File: config.mk
export PLATFORM = ihp-sg13g2
export DESIGN_NAME = class_merge_flat
export DESIGN_NICKNAME = d
export VERILOG_FILES = /design/src/rtl/class_merge_if.sv /design/src/rtl/class_merge.sv /design/src/flat_wrapper.sv
export SDC_FILE = /design/constraint.sdc
export NUM_CORES = 1
export LEC_CHECK = 0
export ABC_AREA = 1
export BUFFER_PORTS_ARGS = -buffer_cell sg13g2_buf_2
export CELL_PAD_IN_SITES_DETAIL_PLACEMENT = 0
export CELL_PAD_IN_SITES_GLOBAL_PLACEMENT = 1
export CORE_MARGIN = 20
export CORE_UTILIZATION = 39
export DETAILED_ROUTE_END_ITERATION = 16
export PLACE_DENSITY_LB_ADDON = 0.15
export SYNTH_ARGS = -nofsm -noshare
export SYNTH_HDL_FRONTEND = slang
export SYNTH_SLANG_ARGS = --single-unit
File: constraint.sdc
create_clock -name clk -period 1.2 [get_ports clk]
set_clock_uncertainty 0.15 [all_clocks]
set_input_delay 0.18 -clock clk [delete_from_list [all_inputs] [get_ports clk]]
set_output_delay 0.18 -clock clk [all_outputs]
set_load 0.02 [all_outputs]
File: src/rtl/class_merge_if.sv
// Merge-arbiter bus: two class FIFO read ports, downstream back-pressure,
// merged output word and delivery counters.
interface class_merge_if #(
  parameter int DATA_SIZE = 10
);
  logic [DATA_SIZE-1:0] fifo0_data;
  logic                 fifo0_empty;
  logic [DATA_SIZE-1:0] fifo1_data;
  logic                 fifo1_empty;
  logic                 down_af;
  logic                 pop0;
  logic                 pop1;
  logic [DATA_SIZE-1:0] out;
  logic                 valid_out;
  logic [7:0]           cnt0;
  logic [7:0]           cnt1;
  logic                 idle;

  modport master (
    input  fifo0_data, fifo0_empty, fifo1_data, fifo1_empty, down_af,
    output pop0, pop1, out, valid_out, cnt0, cnt1, idle
  );

  modport slave (
    output fifo0_data, fifo0_empty, fifo1_data, fifo1_empty, down_af,
    input  pop0, pop1, out, valid_out, cnt0, cnt1, idle
  );
endinterface

File: src/rtl/class_merge.sv
// Two-class FIFO merge: class 0 is preferred, class 1 is granted after
// STARVE_MAX consecutive class-0 grants; read data emerges two cycles after a pop.
module class_merge #(
  parameter int DATA_SIZE  = 10,
  parameter int STARVE_MAX = 4
) (
  input logic           clk,
  input logic           reset,
  class_merge_if.master bus
);
  localparam int SW = $clog2(STARVE_MAX + 1);
  localparam logic [SW-1:0] SMAX = SW'(STARVE_MAX);

  typedef enum logic [1:0] {IDLE = 2'd0, GRANT0 = 2'd1, GRANT1 = 2'd2} state_t;

  state_t               state_q, state_d;
  logic [SW-1:0]        starve_q, starve_d;
  logic                 pop0_q, pop1_q;
  logic                 vld_p0_q, tag_p0_q;
  logic                 vld_p1_q;
  logic [DATA_SIZE-1:0] out_p1_q;
  logic [7:0]           cnt0_q, cnt1_q;

  // The grant decision sees the starvation count including the current cycle's grant.
  always_comb begin
    starve_d = starve_q;
    if (state_q == GRANT1 || bus.fifo1_empty) begin
      starve_d = '0;
    end else if (state_q == GRANT0 && starve_q != SMAX) begin
      starve_d = starve_q + 1'b1;
    end

    state_d = IDLE;
    if (bus.down_af || (bus.fifo0_empty && bus.fifo1_empty)) begin
      state_d = IDLE;
    end else if (!bus.fifo0_empty && (bus.fifo1_empty || starve_d < SMAX)) begin
      state_d = GRANT0;
    end else begin
      state_d = GRANT1;
    end
  end

  always_ff @(posedge clk) begin
    if (reset) begin
      state_q  <= IDLE;
      starve_q <= '0;
      pop0_q   <= 1'b0;
      pop1_q   <= 1'b0;
      vld_p0_q <= 1'b0;
      tag_p0_q <= 1'b0;
      vld_p1_q <= 1'b0;
      out_p1_q <= '0;
      cnt0_q   <= '0;
      cnt1_q   <= '0;
    end else begin
      state_q  <= state_d;
      starve_q <= starve_d;
      pop0_q   <= (state_d == GRANT0);
      pop1_q   <= (state_d == GRANT1);
      // p0: FIFO read data is on the bus; tag remembers which FIFO it came from
      vld_p0_q <= (state_q != IDLE);
      tag_p0_q <= (state_q == GRANT1);
      // p1: registered merged word and delivery counters
      vld_p1_q <= vld_p0_q;
      if (vld_p0_q) begin
        out_p1_q <= tag_p0_q ? bus.fifo1_data : bus.fifo0_data;
        if (tag_p0_q) begin
          cnt1_q <= cnt1_q + 8'd1;
        end else begin
          cnt0_q <= cnt0_q + 8'd1;
        end
      end
    end
  end

  assign bus.pop0      = pop0_q;
  assign bus.pop1      = pop1_q;
  assign bus.out       = out_p1_q;
  assign bus.valid_out = vld_p1_q;
  assign bus.cnt0      = cnt0_q;
  assign bus.cnt1      = cnt1_q;
  assign bus.idle      = (state_q == IDLE) && !vld_p0_q && !vld_p1_q;
endmodule

File: src/flat_wrapper.sv
// flat-port wrapper written by rule: the top's interface ports become plain ports
module class_merge_flat 
#(
  parameter int DATA_SIZE  = 10,
  parameter int STARVE_MAX = 4
)
  (clk, reset, bus_fifo0_data, bus_fifo0_empty, bus_fifo1_data, bus_fifo1_empty, bus_down_af, bus_pop0, bus_pop1, bus_out, bus_valid_out, bus_cnt0, bus_cnt1, bus_idle);
  class_merge_if #(.DATA_SIZE(DATA_SIZE)) bus_i ();
  input logic clk;
  input logic reset;
  input wire logic [$bits(bus_i.fifo0_data)-1:0] bus_fifo0_data;
  input wire logic [$bits(bus_i.fifo0_empty)-1:0] bus_fifo0_empty;
  input wire logic [$bits(bus_i.fifo1_data)-1:0] bus_fifo1_data;
  input wire logic [$bits(bus_i.fifo1_empty)-1:0] bus_fifo1_empty;
  input wire logic [$bits(bus_i.down_af)-1:0] bus_down_af;
  output wire logic [$bits(bus_i.pop0)-1:0] bus_pop0;
  output wire logic [$bits(bus_i.pop1)-1:0] bus_pop1;
  output wire logic [$bits(bus_i.out)-1:0] bus_out;
  output wire logic [$bits(bus_i.valid_out)-1:0] bus_valid_out;
  output wire logic [$bits(bus_i.cnt0)-1:0] bus_cnt0;
  output wire logic [$bits(bus_i.cnt1)-1:0] bus_cnt1;
  output wire logic [$bits(bus_i.idle)-1:0] bus_idle;
  assign bus_i.fifo0_data = bus_fifo0_data;
  assign bus_i.fifo0_empty = bus_fifo0_empty;
  assign bus_i.fifo1_data = bus_fifo1_data;
  assign bus_i.fifo1_empty = bus_fifo1_empty;
  assign bus_i.down_af = bus_down_af;
  assign bus_pop0 = bus_i.pop0;
  assign bus_pop1 = bus_i.pop1;
  assign bus_out = bus_i.out;
  assign bus_valid_out = bus_i.valid_out;
  assign bus_cnt0 = bus_i.cnt0;
  assign bus_cnt1 = bus_i.cnt1;
  assign bus_idle = bus_i.idle;
  class_merge #(.DATA_SIZE(DATA_SIZE), .STARVE_MAX(STARVE_MAX)) u_core (.clk(clk), .reset(reset), .bus(bus_i));
endmodule
==> impl_metrics.toml <==
[final_layout]
final_cell_count_no_fill = 285
fillerInstances = 378
nets = 306
n_antenna_cell = 0
area_growth_pct = 40.0
drive_above_1_share = 0.263
fin_util = 0.583

[synth]
syn_inst = 166
yosysWarnings = 1
synthDistinctLibCells = 23
yosys.cell_count.top_type = "dfrbpq_1"
ys_top_cells_by_count = "dfrbpq_1, nor2_1, nand2_1"
avgSynthCellArea_sq_um = 16.7
synth_flop_cell = "dfrbpq_1"
synth_area_leaders = "dfrbpq_1, nor2_1, nand2_1"
synth_seq_cells = 34
synth_top_area_cell = "dfrbpq_1"
syn-cell-area_sq_um = 2780
synth-seq-area-share = 0.600
synth_top_area_frac = 0.600

[global_route]
first_global_vias = 1460
grt_max_degree = 9
overflow = 0
grt_util_all_layers = 0.0530
grt_pass1_wl_um = 8880
antenna_found_initial = 0

[cts]
clock_sinks = 34
cts_buffers = 9
clock_path_buffers = 2
clock-root-buffer = "buf_4"
insertion_delay_ns = 0.22
path_clk_slew_ns = 0.04
cts_tree = "built"
cts_max_level = 3

[timing]
setup_viol = 0
rsz0062_at_grt = "false"
worstMarginPinSlew_ns = 0.160
fmax_mhz = 892
drv_slew = 0
setup_slack_ns = 0.0788
fin_setup_tns_ns = 0
fin_crit_sh = 0.934
period_minus_slack_ns = 1.12
fanout_violations = 0
slew-limit-headroom = 0.936
finalHoldViolations = 0

[power]
p_sw_uw = 343
p_int_uw = 1910
p_comb_frac = 0.057
clock_power_share = 0.250
design_power_total_uw = 2250
ir_drop_mv = 20.4
netSwitchingFraction = 0.152
p_per_area_nw_per_um2 = 578
pwr-share-seq = 0.693
leakage_uw = 0.191

[worst_setup_path]
critPathSlowestCell = "dfrbpq_1"
worstPathArrival_ns = 0.79
path_max_fanout = 3
cp-startpoint = "u_core.bus.pop0"
endpoint_kind = "primary output"
path_class = "flip-flop to primary output"
cp_slowest_stage_delay_ns = 0.19
start_kind = "flip-flop"
regToRegSetupSlack_ns = 0.08
path_buf_inv = 2
crit_family = "buffers and inverters"
r2r-end = "u_core.bus.cnt1[6]"
path_cells = "buf_1 > nor4_1 > buf_2"
timing.rr.start = "u_core.bus.cnt1[0]"
crit_required_ns = 0.87
worstRegToRegCells = 7

[floorplanning]
dieWidth_um = 124
initial_core_util = 0.417
die_h_um = 124
coreArea_sq_um = 6670
pin_count = 55
dieArea_sq_um = 15500
nWellTaps = 0
rows = 21

[routing]
viasPerCell = 4.79
wl_um = 5530
avgRoutedWirePerCell_um = 19.4
route.vias.total = 1365
dr.pass1.iters = 5
drt_iter0_markers = 40
drc = 0
drtAntennaViolNets = 0

[place]
dp_hpwl_um = 4320
dpl.cell_count = 258
gp_congestion = 0.514
io_buffers = 54
place_ws_ns = 0.0839

[hold_path]
hp-start = "reset"
min_to = "u_core.bus.cnt1[3]"
hold_depth = 2
hold_path.class = "input pin to flip-flop"

[job]
maxCapViolations = 0

[run_status]
outcome = "finished clean"
routing by layer:
layer | routed length (um) | vias up | track usage
Metal5 | 0 | - | 0
Metal4 | 33 | 0 | 0
Metal3 | 2560 | 6 | 0.0891
Metal2 | 2930 | 585 | 0.128
Metal1 | - | 774 | -
sequential cells by signal (all words and copies together) (netlist names):
register and flops:
u_core.bus.out 10, u_core.bus.cnt0 8, u_core.bus.cnt1 8, u_core.starve_q 3, u_core.bus.pop0 1, u_core.bus.pop1 1
u_core.bus.valid_out 1, u_core.tag_p0_q 1, u_core.vld_p0_q 1
power groups by stage:
stage          Sequential (uW)  Clock [uW]  Combinational (uW)
5_1_grt                   1560         627                 144
2_1_floorplan             1580           0                48.3
3_3_place_gp              1580           0                 109
4_1_cts                   1560         579                 127
3_5_place_dp              1580           0                 109
6_report                  1560         562                 129
final cells by class:
cell class                      count  area [sq um]  area share
Sequential cell                    34          1670       0.429
Multi-Input combinational cell    109           978       0.251
Timing Repair Buffer               76           740       0.190
Tie cell                           34           247      0.0634
Clock buffer                        9           131      0.0336
Inverter                           17          94.3      0.0243
Clock inverter                      6          32.7     0.00840
how the worst max path moves through the flow:
stage                                     to  cells after the start
final                               bus_idle                      3
after global routing      u_core.bus.cnt1[6]                      7
after CTS                 u_core.bus.cnt1[6]                      7
after detailed placement  u_core.bus.cnt1[6]                      7
after global placement    u_core.bus.cnt1[6]                      7
after floorplan           u_core.bus.cnt1[6]                      7
metrics by stage:
step	instance area, sq um	hold slack, ns
floorplan	3020	0.0859
global placement	3540	0.143
detailed placement	3540	0.143
CTS	3850	0.00151
global route	3890	0.00326
finish	3890	0.00279
kinds of logic (layout without fill, tap and decap cells):
| kind of cell | count (synthesis) | count (layout) | synth area share |
|---|---|---|---|
| and+or+nand+nor | 83 | 83 | 0.252 |
| DFF | 34 | 34 | 0.600 |
| AOI/OAI and AO/OA | 25 | 25 | 0.0933 |
| buffers and inverters | 22 | 108 | 0.0470 |
| other | 1 | 34 | 0.00261 |
| xor gates and xnor gates | 1 | 1 | 0.00523 |
cell usage in the layout (no fill, tap or decap):
master,count
a21oi_1,14
a221oi_1,4
a22oi_1,6
and2_1,1
buf_1,12
buf_2,54
buf_4,9
dfrbpq_1,33
dfrbpq_2,1
dlygate4sd3_1,10
inv_1,22
inv_2,1
nand2_1,22
nand2_2,4
nand2b_1,2
nand3_1,3
nand4_1,1
nor2_1,23
nor2_2,2
nor2b_1,7
nor2b_2,3
nor3_1,13
nor3_2,1
nor4_1,1
o21ai_1,1
tiehi,34
xor2_1,1
repair_timing:
action	CTS	global route
gates resized for setup	0	2
setup buffers	0	2
hold buffers	9	1
endpoints found under the setup margin	0	4
hold endpoints to repair	8	1
Power figures use the tool's default switching activity.
